[src/rtl/wb_ifetch_pkg.sv]
// wb_ifetch_pkg
//   Shared types and constants for the J1 instruction prefetch path.
//   fetch_t pairs an instruction word with the word address it was fetched
//   from, at the default ROM geometry (8192 x 16).
package wb_ifetch_pkg;

  localparam int INSN_W     = 16;
  localparam int DEF_AWIDTH = 13;
  localparam int DEF_DEPTH  = 4;

  typedef struct packed {
    logic [INSN_W-1:0]     insn;
    logic [DEF_AWIDTH-1:0] pc;
  } fetch_t;

  // Width of the pending/discard counters. Two bits beyond the FIFO index
  // leave headroom for a flushed stream plus a full new credit window.
  function automatic int cnt_width(input int depth);
    return $clog2(depth) + 2;
  endfunction

endpackage

[src/rtl/wb_ifetch_fifo.sv]
// sync_fifo
//   Small synchronous FIFO with flush, reusable by any Wishbone master.
//   Head data comes straight from registered storage, so a word is visible
//   the cycle after it is pushed.
// Ports:
//   clk, rst       clock, synchronous active-high reset
//   flush          empties the FIFO; push and pop that cycle are ignored
//   push, wdata    write one entry (dropped if full and not popping)
//   pop            advance head (ignored when empty)
//   head           current head entry
//   count, empty   occupancy
module sync_fifo #(
  parameter int depth = 4,
  parameter int width = 8
) (
  input  logic                   clk,
  input  logic                   rst,
  input  logic                   flush,
  input  logic                   push,
  input  logic [width-1:0]       wdata,
  input  logic                   pop,
  output logic [width-1:0]       head,
  output logic [$clog2(depth):0] count,
  output logic                   empty
);

  localparam int AW = $clog2(depth);
  localparam int FW = AW + 1;

  logic [width-1:0] mem [depth];
  logic [AW-1:0]    rd_ptr;
  logic [AW-1:0]    wr_ptr;
  logic             full;
  logic             do_push;
  logic             do_pop;

  assign empty   = (count == '0);
  assign full    = (count == FW'(depth));
  assign do_pop  = pop & ~empty & ~flush;
  assign do_push = push & ~flush & (~full | do_pop);
  assign head    = mem[rd_ptr];

  // Pointers wrap naturally because depth is a power of two.
  always_ff @(posedge clk) begin
    if (rst || flush) begin
      rd_ptr <= '0;
      wr_ptr <= '0;
      count  <= '0;
    end else begin
      if (do_push) wr_ptr <= wr_ptr + AW'(1);
      if (do_pop)  rd_ptr <= rd_ptr + AW'(1);
      case ({do_push, do_pop})
        2'b10:   count <= count + FW'(1);
        2'b01:   count <= count - FW'(1);
        default: ;
      endcase
    end
  end

  always_ff @(posedge clk) begin
    if (do_push) mem[wr_ptr] <= wdata;
  end

endmodule

[src/rtl/wb_ifetch.sv]
// wb_ifetch
//   Instruction prefetch unit for the J1 core. Acts as a pipelined Wishbone
//   master toward the instruction ROM, streams sequential 16-bit words into
//   a prefetch FIFO and presents them to the core with valid/ready. A
//   redirect flushes the FIFO, restarts at pc_in and drops acks that still
//   belong to the old stream.
// Ports:
//   clk, rst           clock, synchronous active-high reset
//   wb_cyc, wb_stb     bus cycle / request strobe
//   wb_adr             word address of the request
//   wb_we, wb_dat_m    write enable and write data, both tied to zero
//   wb_dat_s           read data from the slave
//   wb_ack, wb_stall   slave acknowledge / pipeline stall
//   redirect, pc_in    load a new fetch address this cycle
//   insn_valid/ready   handshake to the core
//   insn, insn_pc      head instruction and its word address
module wb_ifetch
  import wb_ifetch_pkg::*;
#(
  parameter int          depth    = DEF_DEPTH,
  parameter int          awidth   = DEF_AWIDTH,
  parameter int unsigned reset_pc = 0
) (
  input  logic              clk,
  input  logic              rst,
  output logic              wb_cyc,
  output logic              wb_stb,
  output logic              wb_we,
  output logic [awidth-1:0] wb_adr,
  output logic [15:0]       wb_dat_m,
  input  logic [15:0]       wb_dat_s,
  input  logic              wb_ack,
  input  logic              wb_stall,
  input  logic              redirect,
  input  logic [awidth-1:0] pc_in,
  output logic              insn_valid,
  input  logic              insn_ready,
  output logic [15:0]       insn,
  output logic [awidth-1:0] insn_pc
);

  localparam int CW = cnt_width(depth);
  localparam int FW = $clog2(depth) + 1;

  typedef struct packed {
    logic [INSN_W-1:0] insn;
    logic [awidth-1:0] pc;
  } entry_t;

  logic              rst_q;
  logic [awidth-1:0] adr;
  logic [awidth-1:0] ack_pc;
  logic [CW-1:0]     pending;
  logic [CW-1:0]     discard;
  logic [FW-1:0]     fifo_count;
  logic              fifo_empty;
  logic              credit;
  logic              req_acc;
  logic              ack_new;
  logic              ack_old;
  logic              push;
  logic              pop;
  entry_t            wr_entry;
  entry_t            head_entry;

  // Requests in flight for the current stream plus words already buffered
  // never exceed depth, so every ack of the current stream has a FIFO slot.
  assign credit  = (CW'(fifo_count) + pending) < CW'(depth);
  assign wb_stb  = ~redirect & ~rst & ~rst_q & credit;
  assign wb_cyc  = ~rst & (wb_stb | (pending != '0) | (discard != '0));
  assign wb_adr  = adr;
  assign wb_we   = 1'b0;
  assign wb_dat_m = '0;

  assign req_acc = wb_stb & ~wb_stall;
  assign ack_old = wb_ack & (discard != '0);
  assign ack_new = wb_ack & (discard == '0);
  // An ack in the redirect cycle belongs to the old stream and is dropped.
  assign push    = ack_new & ~redirect;
  assign pop     = insn_valid & insn_ready & ~redirect;

  assign wr_entry = '{insn: wb_dat_s, pc: ack_pc};

  always_ff @(posedge clk) begin
    if (rst) begin
      rst_q   <= 1'b1;
      adr     <= awidth'(reset_pc);
      ack_pc  <= awidth'(reset_pc);
      pending <= '0;
      discard <= '0;
    end else begin
      rst_q <= 1'b0;
      if (redirect) begin
        adr     <= pc_in;
        ack_pc  <= pc_in;
        pending <= '0;
        // Everything still owed to the old stream moves into discard,
        // less the ack consumed at this edge, plus a request accepted now.
        discard <= discard + pending - CW'(wb_ack) + CW'(req_acc);
      end else begin
        if (req_acc) adr <= adr + awidth'(1);
        if (push)    ack_pc <= ack_pc + awidth'(1);
        if (ack_old) discard <= discard - CW'(1);
        pending <= pending + CW'(req_acc) - CW'(ack_new);
      end
    end
  end

  sync_fifo #(
    .depth (depth),
    .width ($bits(entry_t))
  ) u_fifo (
    .clk   (clk),
    .rst   (rst),
    .flush (redirect),
    .push  (push),
    .wdata (wr_entry),
    .pop   (pop),
    .head  (head_entry),
    .count (fifo_count),
    .empty (fifo_empty)
  );

  assign insn_valid = ~fifo_empty;
  assign insn       = head_entry.insn;
  assign insn_pc    = head_entry.pc;

endmodule

[config.mk]
export PLATFORM = ihp-sg13g2
export DESIGN_NAME = wb_ifetch
export DESIGN_NICKNAME = d
export VERILOG_FILES = /design/src/rtl/wb_ifetch_pkg.sv /design/src/rtl/wb_ifetch_fifo.sv /design/src/rtl/wb_ifetch.sv
export SDC_FILE = /design/constraint.sdc
export NUM_CORES = 1
export LEC_CHECK = 0
export ABC_AREA = 1
export BUFFER_PORTS_ARGS = -buffer_cell sg13g2_buf_2
export CAP_MARGIN = 20
export CORE_ASPECT_RATIO = 0.7
export CORE_MARGIN = 17
export CORE_UTILIZATION = 45
export DETAILED_ROUTE_END_ITERATION = 8
export PLACE_DENSITY = 0.66
export SLEW_MARGIN = 10
export SYNTH_ARGS = -nofsm -noshare
export SYNTH_HDL_FRONTEND = slang
export SYNTH_SLANG_ARGS = --single-unit
[constraint.sdc]
create_clock -name clk -period 1.9 [get_ports clk]
set_clock_uncertainty 0.15 [all_clocks]
set_input_delay 0.095 -clock clk [delete_from_list [all_inputs] [get_ports clk]]
set_output_delay 0.095 -clock clk [all_outputs]
set_load 0.005 [all_outputs]
# Yosys cells after proc, flatten, opt, wreduce, memory -nomap -nowiden
# Memory sizes are Yosys's and may differ from the RTL's. A register that Yosys moved wholly into a read port is not among the register bits.
# Cells that the tools add are included.
# op_classes
add_sub_neg	13
n_lt_le_gt_ge	1
n_eq_ne	3
n_mux	12
n_bitwise	23
n_reduce_logical	10
# ops
cell	n
2-to-1 mux 13 bit	4
adder 13 x 1 -> 13 bit (second input constant)	2
bitwise AND 1 bit	14
adder 4 x 1 -> 4 bit	2
2-to-1 mux 4 bit	2
nonzero test 2 bit	4
nonzero test 4 bit	2
subtractor 4 x 1 -> 4 bit	2
NOT 1 bit	6
case mux 3 bit (2 select lines)	1
adder 2 x 1 -> 2 bit (second input constant)	2
adder 3 x 4 -> 4 bit	1
adder 4 bit	1
logical NOT 4 bit	1
less-than comparator 4 x 3 -> 1 bit (second input constant)	1
2-to-1 mux 2 bit	2
subtractor 4 x 1 -> 4 bit (second input constant)	1
adder 3 x 1 -> 3 bit (second input constant)	1
equality test 3 bit (second input constant)	1
logical NOT 3 bit	1
2-to-1 mux 1 bit	3
OR 1 bit	3
subtractor 3 x 1 -> 3 bit (second input constant)	1
equality test 2 x 1 -> 1 bit (second input constant)	1
3 further kinds	3
# totals
ff_bits	42
ramBits	116
out_inout_bits	62
word_cells	71
memories	1
# memory_table
name	words	width	read_ports	rd_ports_with_merged_regs	write_ports	line_no	text
u_fifo.mem	4	29	1	1	1	wb_ifetch_fifo.sv:30	logic [width-1:0] mem [depth];

# Logic depth before layout (Yosys ltp)
# Gate-level depths: netlist (run 1).
# logic_depth
depth_word	10
depth_mapped	18
mapped_depth_nobuf	17

# Hierarchy
# Synthesis (run 1) repeated with hierarchy kept, for this count alone.
# hier_totals
cells_unflattened	966
area_unflattened_um2	14649.8
# by_module_without_submodules
mod	instances	cells_per_inst	area_each_um2	seq_area_each_um2
sync_fifo	1	635	10342.8	6123.6
wb_ifetch	1	331	4307.0	1714.6

# Least setup slack after synthesis (run 1)
# Ideal clock, no wire load.
# synth_timing
path_type	register -> register
startpoint	register discard[0]
endpoint	memory u_fifo.mem[3][18] in the netlist's numbering
setup_ps	126
arrival_ps	1310
required_time_ps	1624
slack_ps	313
stages_incl_launch_ff	18
cell_sequence	dfrbpq_1 > nor2_2 > inv_1 > nor2_2 > inv_1 > nor2_2 > inv_2 > nor2_2 > buf_8 > inv_4 > nor2_2 > nand2_2 > nor2_2 > nand2_1 > buf_4 > buf_8 > buf_8 > o21ai_1
# synth_via
elab_chain_len	7
# synth_lines
item	line_no	text
start: declaration	wb_ifetch.sv:54	logic [CW-1:0] discard;
start signal: assignment	wb_ifetch.sv:99	discard <= discard + pending - CW'(wb_ack) + CW'(req_acc);
start signal: assignment	wb_ifetch.sv:103	if (ack_old) discard <= discard - CW'(1);
logical NOT 4 bit	wb_ifetch.sv:77	assign ack_new = wb_ack & (discard == '0);
bitwise AND 1 bit	wb_ifetch.sv:77	
bitwise AND 1 bit	wb_ifetch.sv:79	assign push = ack_new & ~redirect;
bitwise AND 1 bit (2 in series)	wb_ifetch_fifo.sv:40	assign do_push = push & ~flush & (~full | do_pop);
2-to-1 mux 1 bit	wb_ifetch_fifo.sv:61	if (do_push) mem[wr_ptr] <= wdata;
2-to-1 mux 1 bit (implied by the code)	wb_ifetch_fifo.sv:61	
end: declaration	wb_ifetch_fifo.sv:30	
# No other way between the ends.

# Worst setup path in the final report (run 1)
# layout_timing
startpoint	register discard[0]
endpoint	register pending[3]
# layout_via
elab_chain_len	3
# layout_lines
item	line_no	text
logical NOT 4 bit	wb_ifetch.sv:77	
bitwise AND 1 bit	wb_ifetch.sv:77	
subtractor 4 x 1 -> 4 bit	wb_ifetch.sv:104	pending <= pending + CW'(req_acc) - CW'(ack_new);
end signal: assignment	wb_ifetch.sv:104	
end: declaration	wb_ifetch.sv:53	logic [CW-1:0] pending;
# No other way between the ends.
# A chain may end at the register's enable or synchronous reset.

==> run metrics, run 1 <==
Yosys top cell area share=a little over half; Worst setup SP type=flip-flop; global-route wire length before repair=44.7 mm; Commonest cells post-synth=nand2_1, dfrbpq_1, o21ai_1; failing checks=fanout limit; synth unique cells=27; ANT nets after route=0; later-pin clock latency in the skew report=0.37 ns; TritonCTS Buffers=49; CORE AREA=0.0316 mm2; Area growth, synth to finish=27.8%; Port-buffer cells=79; gpl congestion=0.486; # H-tree levels=5; Fin. Hold Viols=0; WP data arrival=~1.8 ns; CP Cell Sequence=nor2_2 -> inv_1 -> nor2_2 -> inv_1 -> nor2_2 -> inv_2 -> nor2_2 -> buf_1 -> xnor2_1 -> and2_1 -> and2_1 -> a22oi_1 -> xor2_1 -> nor2_1; Min Hold Slack=0.0591 ns; syn_area_per_cell=15.3 um2; synth warn=1; clock-pin slew of the registers on the worst-case setup and hold paths=~0.03 ns; static leakage=904 nW; DRC=0; Vias/cell=5.30; die area=between 0.04 and 0.05 mm2; Max Fclk=573 MHz; area leader, netlist=dfrbpq_1; most common cell in the netlist=nand2_1; Hold/Removal Path Class=input pin to flip-flop; post-synthesis cell count=956; Clock Sinks=160; critical path class=flip-flop to flip-flop; fin cells=between 1000 and 1500; Final setup violation count=0; DP Wirelength=~21 mm; Least-Margin Pin Slew=0.194 ns; fin nets=1341; Die Width=249 um; Initial Utilization=46.1%; Std-Cell Rows=39; Cells after DPL=roughly 1200; status=complete, but fails checks; Tmin final=1.75 ns; proportion of layout cells with a drive suffix above 1=13.5%; max-cap violation count=0; Die Y=185 um; CTS tree=built; PwrDens=530 mW/mm2; tap cell count=0; unrepaired setup endpoints after global routing=yes; antenna violations before repair=0; Yosys reg bits=160; Main synth FF type=dfrbpq_1; CP endpoint kind=flip-flop; crit share post-route=roughly nine tenths; # IOs=97; Netlist Area Pre-Place=0.0146 mm2; max-fanout violation count=1; Total Routed Length=27.6 mm; Initial DRC Count=between 300 and 400; Crit-path slowest cell=dfrbpq_1; 1st-pass router iterations=5; Worst VDD drop=7.79 mV; clk root buf=buf_8; Worst slew margin=92.3%; Slew Viols, Final=0; Critical Path Max Stage Delay=0.20 ns; largest net degree at the start of global routing=17; Vias=6911; GRT Total Usage=between 8 and 9%; Req. time, crit path=1.99 ns; Max Root-Sink Buffers=3; # diodes=0; Final Power=9.88 mW; most used cell, CP=nor2_2; top post-synthesis cells by area=dfrbpq_1, nand2_1, o21ai_1; GRT Residual Overflow=0; number of global-route vias before repair=7301; sequential cell area fraction in the yosys report=between 50 and 60%; WL/cell=approximately 21 um; worst-path fanout max=8
==> cells in the final DEF (no fill, tap or decap), types with 11 or more instances in the layout <==
cell type and count:
dfrbpq_1 160, nor2_1 27, xnor2_1 16, buf_1 66, buf_8 36, tiehi 160
inv_1 73, a22oi_1 36, a21oi_1 108, dlygate4sd3_1 34, buf_16 16, nand2_1 243
nor2_2 11, buf_2 95, o21ai_1 139, nand3_1 16, tielo 17
==> flip-flops by register name, indices dropped and copies added (netlist names), named ones only <==
signal,cells
u_fifo.mem,116
ack_pc,13
wb_adr,13
discard,4
pending,4
u_fifo.count,3
u_fifo.rd_ptr,2
u_fifo.wr_ptr,2
rst_q,1
==> through the flow <==
stage / instance area (um2) / setup TNS, ns / util, % / worst slack [ns]
after floorplan: 15900 / 0 / - / 0.313
after global placement: 16500 / 0 / 52.2 / 0.166
after detailed placement: 16500 / 0 / 52.2 / 0.0249
after CTS: 18600 / 0 / 58.7 / 0.00209
after global routing: 18700 / -0.0240 / 59.0 / -0.0240
final: 18700 / 0 / 59.0 / 0.155
==> layer usage <==
metal | vias to the layer above | routed length (um) | global-route usage, %
Metal5 | - | 0 | 0
Metal3 | 120 | 12700 | 14.0
Metal2 | 3007 | 14300 | 19.0
Metal1 | 3784 | - | -
Metal4 | 0 | 598 | 0.0574
==> timing repair <==
action                                 in CTS  in global routing
endpoints found under the hold margin     106                  0
setup buffers                               0                  7
hold buffers                               34                  0
setup endpoints to repair                   0                 40
resized for setup                           0                 11
==> kinds of logic after synthesis <==
kind of cell / Yosys count / synth area share [%]
AND/OR/NAND/NOR: 328 / 17.2
other: 2 / 0.0995
buffers and inverters: 156 / 8.22
AO/OA/AOI/OAI: 286 / 18.3
flip-flops: 160 / 53.7
XOR/XNOR: 24 / 2.39
==> layout make-up <==
class / instances / area, um2
clock buffers: 49 / 1500
fillers: 1770 / 13000
inverters: 78 / 437
multi-input cells: 638 / 5560
flip-flops and latches: 160 / 7840
tie cells: 177 / 1280
repair buffers: 202 / 2020
==> power by group <==
group	switching, mW	total [mW]	internal (mW)
registers	0.144	5.22	5.07
clock network	1.11	3.61	2.49
logic	0.575	1.06	0.485
total	1.83	9.88	8.05
==> worst max-delay path: cells and delay by family, from the launching register on <==
kind,cells,cell delay [ns]
simple gates,7,0.59
buf+inv,4,0.34
xor+xnor,2,0.25
flops,1,0.20
compound gates,1,0.08
==> path summary, 6_finish.rpt <==
check                     endpoint  slack (ns)             start  cells after the start
setup / recovery        pending[3]        0.15        discard[0]                     14
hold / removal          pending[0]        0.06          wb_stall                      7
setup reg to reg        pending[3]        0.15        discard[0]                     14
hold reg to reg   u_fifo.mem[1][1]        0.14  u_fifo.mem[1][1]                      2
(Power assumes the default switching activity.)
==> inputs of run 2 (changes only) <==
Settings changed: PLACE_DENSITY 0.66 to 0.71.
==> run 2 against run 1 <==
Effect of this change: the flow still finishes with violations (fanout limit); maximum frequency down 1.0%; sequential cell count unchanged; die area unchanged; critical path type is now input pin to flip-flop; critical endpoint is now ack_pc[5]; highest routed layer is now Metal5.
==> run metrics, run 2 (synthesis gave the netlist of run 1 again) <==
crit share post-route=92.8%; gpl congestion=0.482; Initial Utilization=46.1%; number of global-route vias before repair=7305; CORE AREA=0.0316 mm2; Final Power=9.89 mW; worst-path fanout max=8; WL/cell=21.5 um; Req. time, crit path=2.00 ns; Max Root-Sink Buffers=3; commonest non-fill, non-tap cell in the layout=nand2_1; status=complete, but fails checks; unrepaired setup endpoints after global routing=no; # H-tree levels=5; die area=0.0460 mm2; area of the multi-input gates=0.00556 mm2; Largest register FFs=116; setup TNS=0 ns; proportion of layout cells with a drive suffix above 1=13.7%; later-pin clock latency in the skew report=0.37 ns; GRT Residual Overflow=0; Clk pwr share=between 30% and 40%; Worst slew margin=between 80% and 90%; Max Used Layer=Metal5; Total Routed Length=28.1 mm; Least-Margin Pin Slew=0.305 ns; Top Family by Delay on Critical Path=buffers and inverters; Metal4 routed WL=approximately 540 um; Most flops, register=u_fifo.mem; DRT Metal2 WL=between 10 and 15 mm; failing checks=fanout limit; ANT nets after route=0; PwrDens=531 mW/mm2; worst slack, placed=0.0383 ns; global-route wire length before repair=about 44 mm; fin nets=1342; Die Y=185 um; Tmin final=between 1.5 and 2 ns; commonest cells after routing, fill and taps aside=nand2_1, tiehi, dfrbpq_1; CP Cell Sequence=dlygate4sd3_1 -> buf_2 -> buf_1 -> buf_1 -> buf_1 -> buf_2 -> nand2_1 -> a21oi_1 -> dlygate4sd3_1; CTS tree=built; critical path class=input pin to flip-flop; max-fanout violation count=1; Internal=8.05 mW; layout filler cell count=1740; Comb pwr share=10.8%; Fin. Hold Viols=0; CP endpoint kind=flip-flop; antenna violations before repair=0; Crit-path slowest cell=dlygate4sd3_1; clk root buf=buf_8; routed wl Metal3=13.0 mm; Clock Sinks=160; DP Wirelength=20.9 mm; Switching Share=18.5%; GRT Total Usage=under 10%; clock-pin slew of the registers on the worst-case setup and hold paths=roughly 0.02 ns; 1st-pass router iterations=6; Port-buffer cells=79; Std-Cell Rows=39; DRC=0; largest net degree at the start of global routing=17; sum of buffers and inverters on the critical path=7; final worst slack=around 0.14 ns; Area growth, synth to finish=27.7%; flip-flop and latch area=0.00784 mm2; most used cell, CP=buf_1; Worst VDD drop=33.6 mV; Initial DRC Count=303; tap cell count=0; Die Width=249 um; # diodes=0; Worst setup SP type=input pin; TritonCTS Buffers=49; Vias/cell=5.35; static leakage=913 nW; Critical Path Max Stage Delay=roughly 0.4 ns; Max Fclk=567 MHz; Vias=approximately 7000; total net switching power=1.83 mW; Min Hold Slack=0.137 ns; Final setup violation count=0; max-cap violation count=0; Slew Viols, Final=0; Seq pwr share=52.7%; WP data arrival=1.86 ns; Hold/Removal Path Class=flip-flop to flip-flop; # IOs=97
==> run 2: metal layers <==
| layer | up-vias | global-route usage, % |
|---|---|---|
| Metal2 | 3106 | 18.8 |
| Metal4 | 2 | 0 |
| Metal5 | - | 0 |
| Metal1 | 3785 | - |
| Metal3 | 95 | 14.1 |
==> run 2: worst min-delay path, cell delays in order (launching register included) <==
cell and delay, ns:
dfrbpq_1 0.17, nand2_1 0.04, o21ai_1 0.04
==> run 2: power by group through the flow <==
stage	Sequential [mW]	Combinational, mW	Clock [mW]
2_1_floorplan	5.21	0.662	0
3_3_place_gp	5.24	0.999	0
3_5_place_dp	5.25	1.02	0
4_1_cts	5.21	1.07	3.64
5_1_grt	5.24	1.22	3.80
6_report	5.21	1.07	3.60
==> run 2: worst paths after layout <==
path                      endpoint  slack [ns]              from  depth (start not counted)
setup / recovery         ack_pc[5]        0.14          redirect                          9
hold reg to reg   u_fifo.mem[2][3]        0.14  u_fifo.mem[2][3]                          2
hold / removal    u_fifo.mem[2][3]        0.14  u_fifo.mem[2][3]                          2
setup reg to reg        pending[3]        0.17        discard[1]                         14
==> run 2: what timing repair did <==
| item | 4_1_cts | 5_1_grt |
|---|---|---|
| setup buffers | 0 | 3 |
| hold endpoints to repair | 106 | 0 |
| resized for setup | 0 | 20 |
| hold buffers | 35 | 0 |
| endpoints found under the setup margin | 0 | 101 |
==> run 2: stage by stage <==
stage                     cell area [um2]  cells  util, %
after floorplan                     15900   1131        -
after global placement              16500   1218     52.1
after detailed placement            16500   1218     52.1
after CTS                           18500   1302     58.6
after global routing                18600   1305     58.9
final                               18600   1305     58.9
==> run 2: cell type report <==
class | count | area share, %
sequential | 160 | 42.1
multi-input combinational | 638 | 29.8
timing repair buffer | 203 | 10.7
clock buffer | 49 | 8.08
tie | 177 | 6.90
inverter | 78 | 2.36
==> inputs of run 3 (changes only) <==
==> constraint.sdc (replaced) <==
create_clock -name clk -period 1.9 [get_ports clk]
set_clock_uncertainty 0.15 [all_clocks]
set_input_delay 0.38 -clock clk [delete_from_list [all_inputs] [get_ports clk]]
set_output_delay 0.38 -clock clk [all_outputs]
set_load 0.005 [all_outputs]
==> run 3 against run 2 <==
Effect of this change: the flow still finishes with violations (fanout limit); register-to-register slack worse by 0.04 ns; combinational power is 4% lower; via count is 3.1% lower; setup slack worse by 0.017 ns; sequential cell count stayed put; critical endpoint is now insn[14].
==> run metrics, run 3 (synthesis gave the netlist of run 1 again) <==
status=complete, but fails checks; failing checks=fanout limit; Largest register FFs=116; Least-Margin Pin Slew=roughly 0.20 ns; Worst Reg2Reg Path Length in Cells=12; # diodes=0; Area growth, synth to finish=24.8%; post-layout util=between 50% and 60%; Metal4 routed WL=414 um; Top Family by Delay on Critical Path=buffers and inverters; CP endpoint kind=output pin; number of global-route vias before repair=7157; Crit-path slowest cell=dfrbpq_2; CP Cell Sequence=buf_4 -> buf_1 -> buf_8 -> a21oi_1 -> a22oi_1 -> buf_2; crit share post-route=93.7%; Fin. Hold Viols=0; # H-tree levels=5; sum of buffers and inverters on the critical path=4; Hold/Removal Path Class=input pin to flip-flop; fin nets=1314; Clock Sinks=160; die area=between 0.04 and 0.05 mm2; CTS tree=built; Worst slew margin=around 90%; Vias=6769; antenna violations before repair=0; Initial Utilization=46.1%; reg-to-reg startpoint=wb_adr[0]; worst-path fanout max=8; TritonCTS Buffers=49; Tmin final=1.78 ns; Vias/cell=5.30; clock-pin slew of the registers on the worst-case setup and hold paths=0.03 ns; Max Fclk=between 500 and 600 MHz; commonest cells after routing, fill and taps aside=nand2_1, tiehi, dfrbpq_1; critical path class=flip-flop to output pin; Port-buffer cells=79; 1st-pass router iterations=4; Final Power=about 9.8 mW; Hold EP=ack_pc[12]; Hold Path Origin=pc_in[12]; Critical Path Max Stage Delay=0.24 ns; DRT Metal2 WL=14.1 mm; DP Wirelength=about 21 mm; Final setup violation count=0; GRT Total Usage=7.95%; gpl congestion=0.483; design area=0.0182 mm2; GRT Residual Overflow=0; max-fanout violation count=1; fin cells=1277; hold buffer count at cts=0; area of the multi-input gates=about 0.0056 mm2; Initial DRC Count=273; static leakage=between 900 and 1000 nW; Worst VDD drop=between 10 and 15 mV; clk root buf=buf_8; commonest non-fill, non-tap cell in the layout=nand2_1; proportion of layout cells with a drive suffix above 1=16.0%; DRC=0; Min Hold Slack=around 0.060 ns; global-route wire length before repair=~44 mm; Std-Cell Rows=39; Slew Viols, Final=0; Total Routed Length=27.3 mm; placed cell area=~0.017 mm2; flop2flop setup slack=about 0.13 ns; CORE AREA=0.0316 mm2; later-pin clock latency in the skew report=0.37 ns; ANT nets after route=0; Die Y=185 um; R2R Path End=wb_adr[11]; Req. time, crit path=1.37 ns; largest net degree at the start of global routing=17; PwrDens=541 mW/mm2; max-cap violation count=0; flip-flop and latch area=0.00785 mm2; Most flops, register=u_fifo.mem; Die Width=249 um; Max Root-Sink Buffers=3; WP data arrival=roughly 1.3 ns; layout filler cell count=1725; routed wl Metal3=12.8 mm; WL/cell=roughly 21 um; Worst setup SP type=flip-flop; # IOs=97; Cells after DPL=1223; tap cell count=0; hold path depth=3
-- run 3: power breakdown --
| part | internal (mW) | switching, mW | total [mW] |
|---|---|---|---|
| Combinational | 0.452 | 0.574 | 1.03 |
| Sequential | 5.07 | 0.149 | 5.22 |
| Clock | 2.49 | 1.11 | 3.60 |
-- run 3: cell type report --
type | instances | share of cell area (%)
sequential | 160 | 43.1
multi-input combinational | 638 | 30.5
timing repair buffer | 175 | 8.64
clock buffer | 49 | 8.26
tie | 177 | 7.05
inverter | 78 | 2.45
-- run 3: timing repair --
action,CTS,global route
setup endpoints to repair,24,128
cloned,0,0
endpoints found under the hold margin,0,0
setup buffers,0,5
pin swaps,0,3
gates resized for setup,10,31
-- run 3: how the worst max path moves through the flow --
stage                              to  slack, ns  cells after the start
finish                       insn[14]       0.12                      6
global placement    u_fifo.mem[0][23]       0.13                     11
detailed placement         wb_adr[11]      0.005                     12
CTS                           insn[8]       0.01                      7
floorplan                  pending[3]       0.18                     12
global route               wb_adr[11]      -0.02                     12
-- run 3: metrics by stage --
| stage | setup slack (ns) | setup TNS (ns) |
|---|---|---|
| after global placement | 0.129 | 0 |
| after global routing | -0.0231 | -0.0397 |
| final | 0.120 | 0 |
| after floorplan | 0.182 | 0 |
| after CTS | 0.0113 | 0 |
| after detailed placement | 0.00538 | 0 |
-- run 3: worst min-delay path, cell delays in order --
cell and delay [ns]:
buf_2 0.06, nand2_1 0.04, a21oi_1 0.06
-- run 3: routing by layer --
metal   vias up  GRT usage (%)  share of wire (%)
Metal1     3742              -                  -
Metal5        -              0                  0
Metal2     2953           17.8                 52
Metal3       74           14.3                 47
Metal4        0         0.0478                1.5
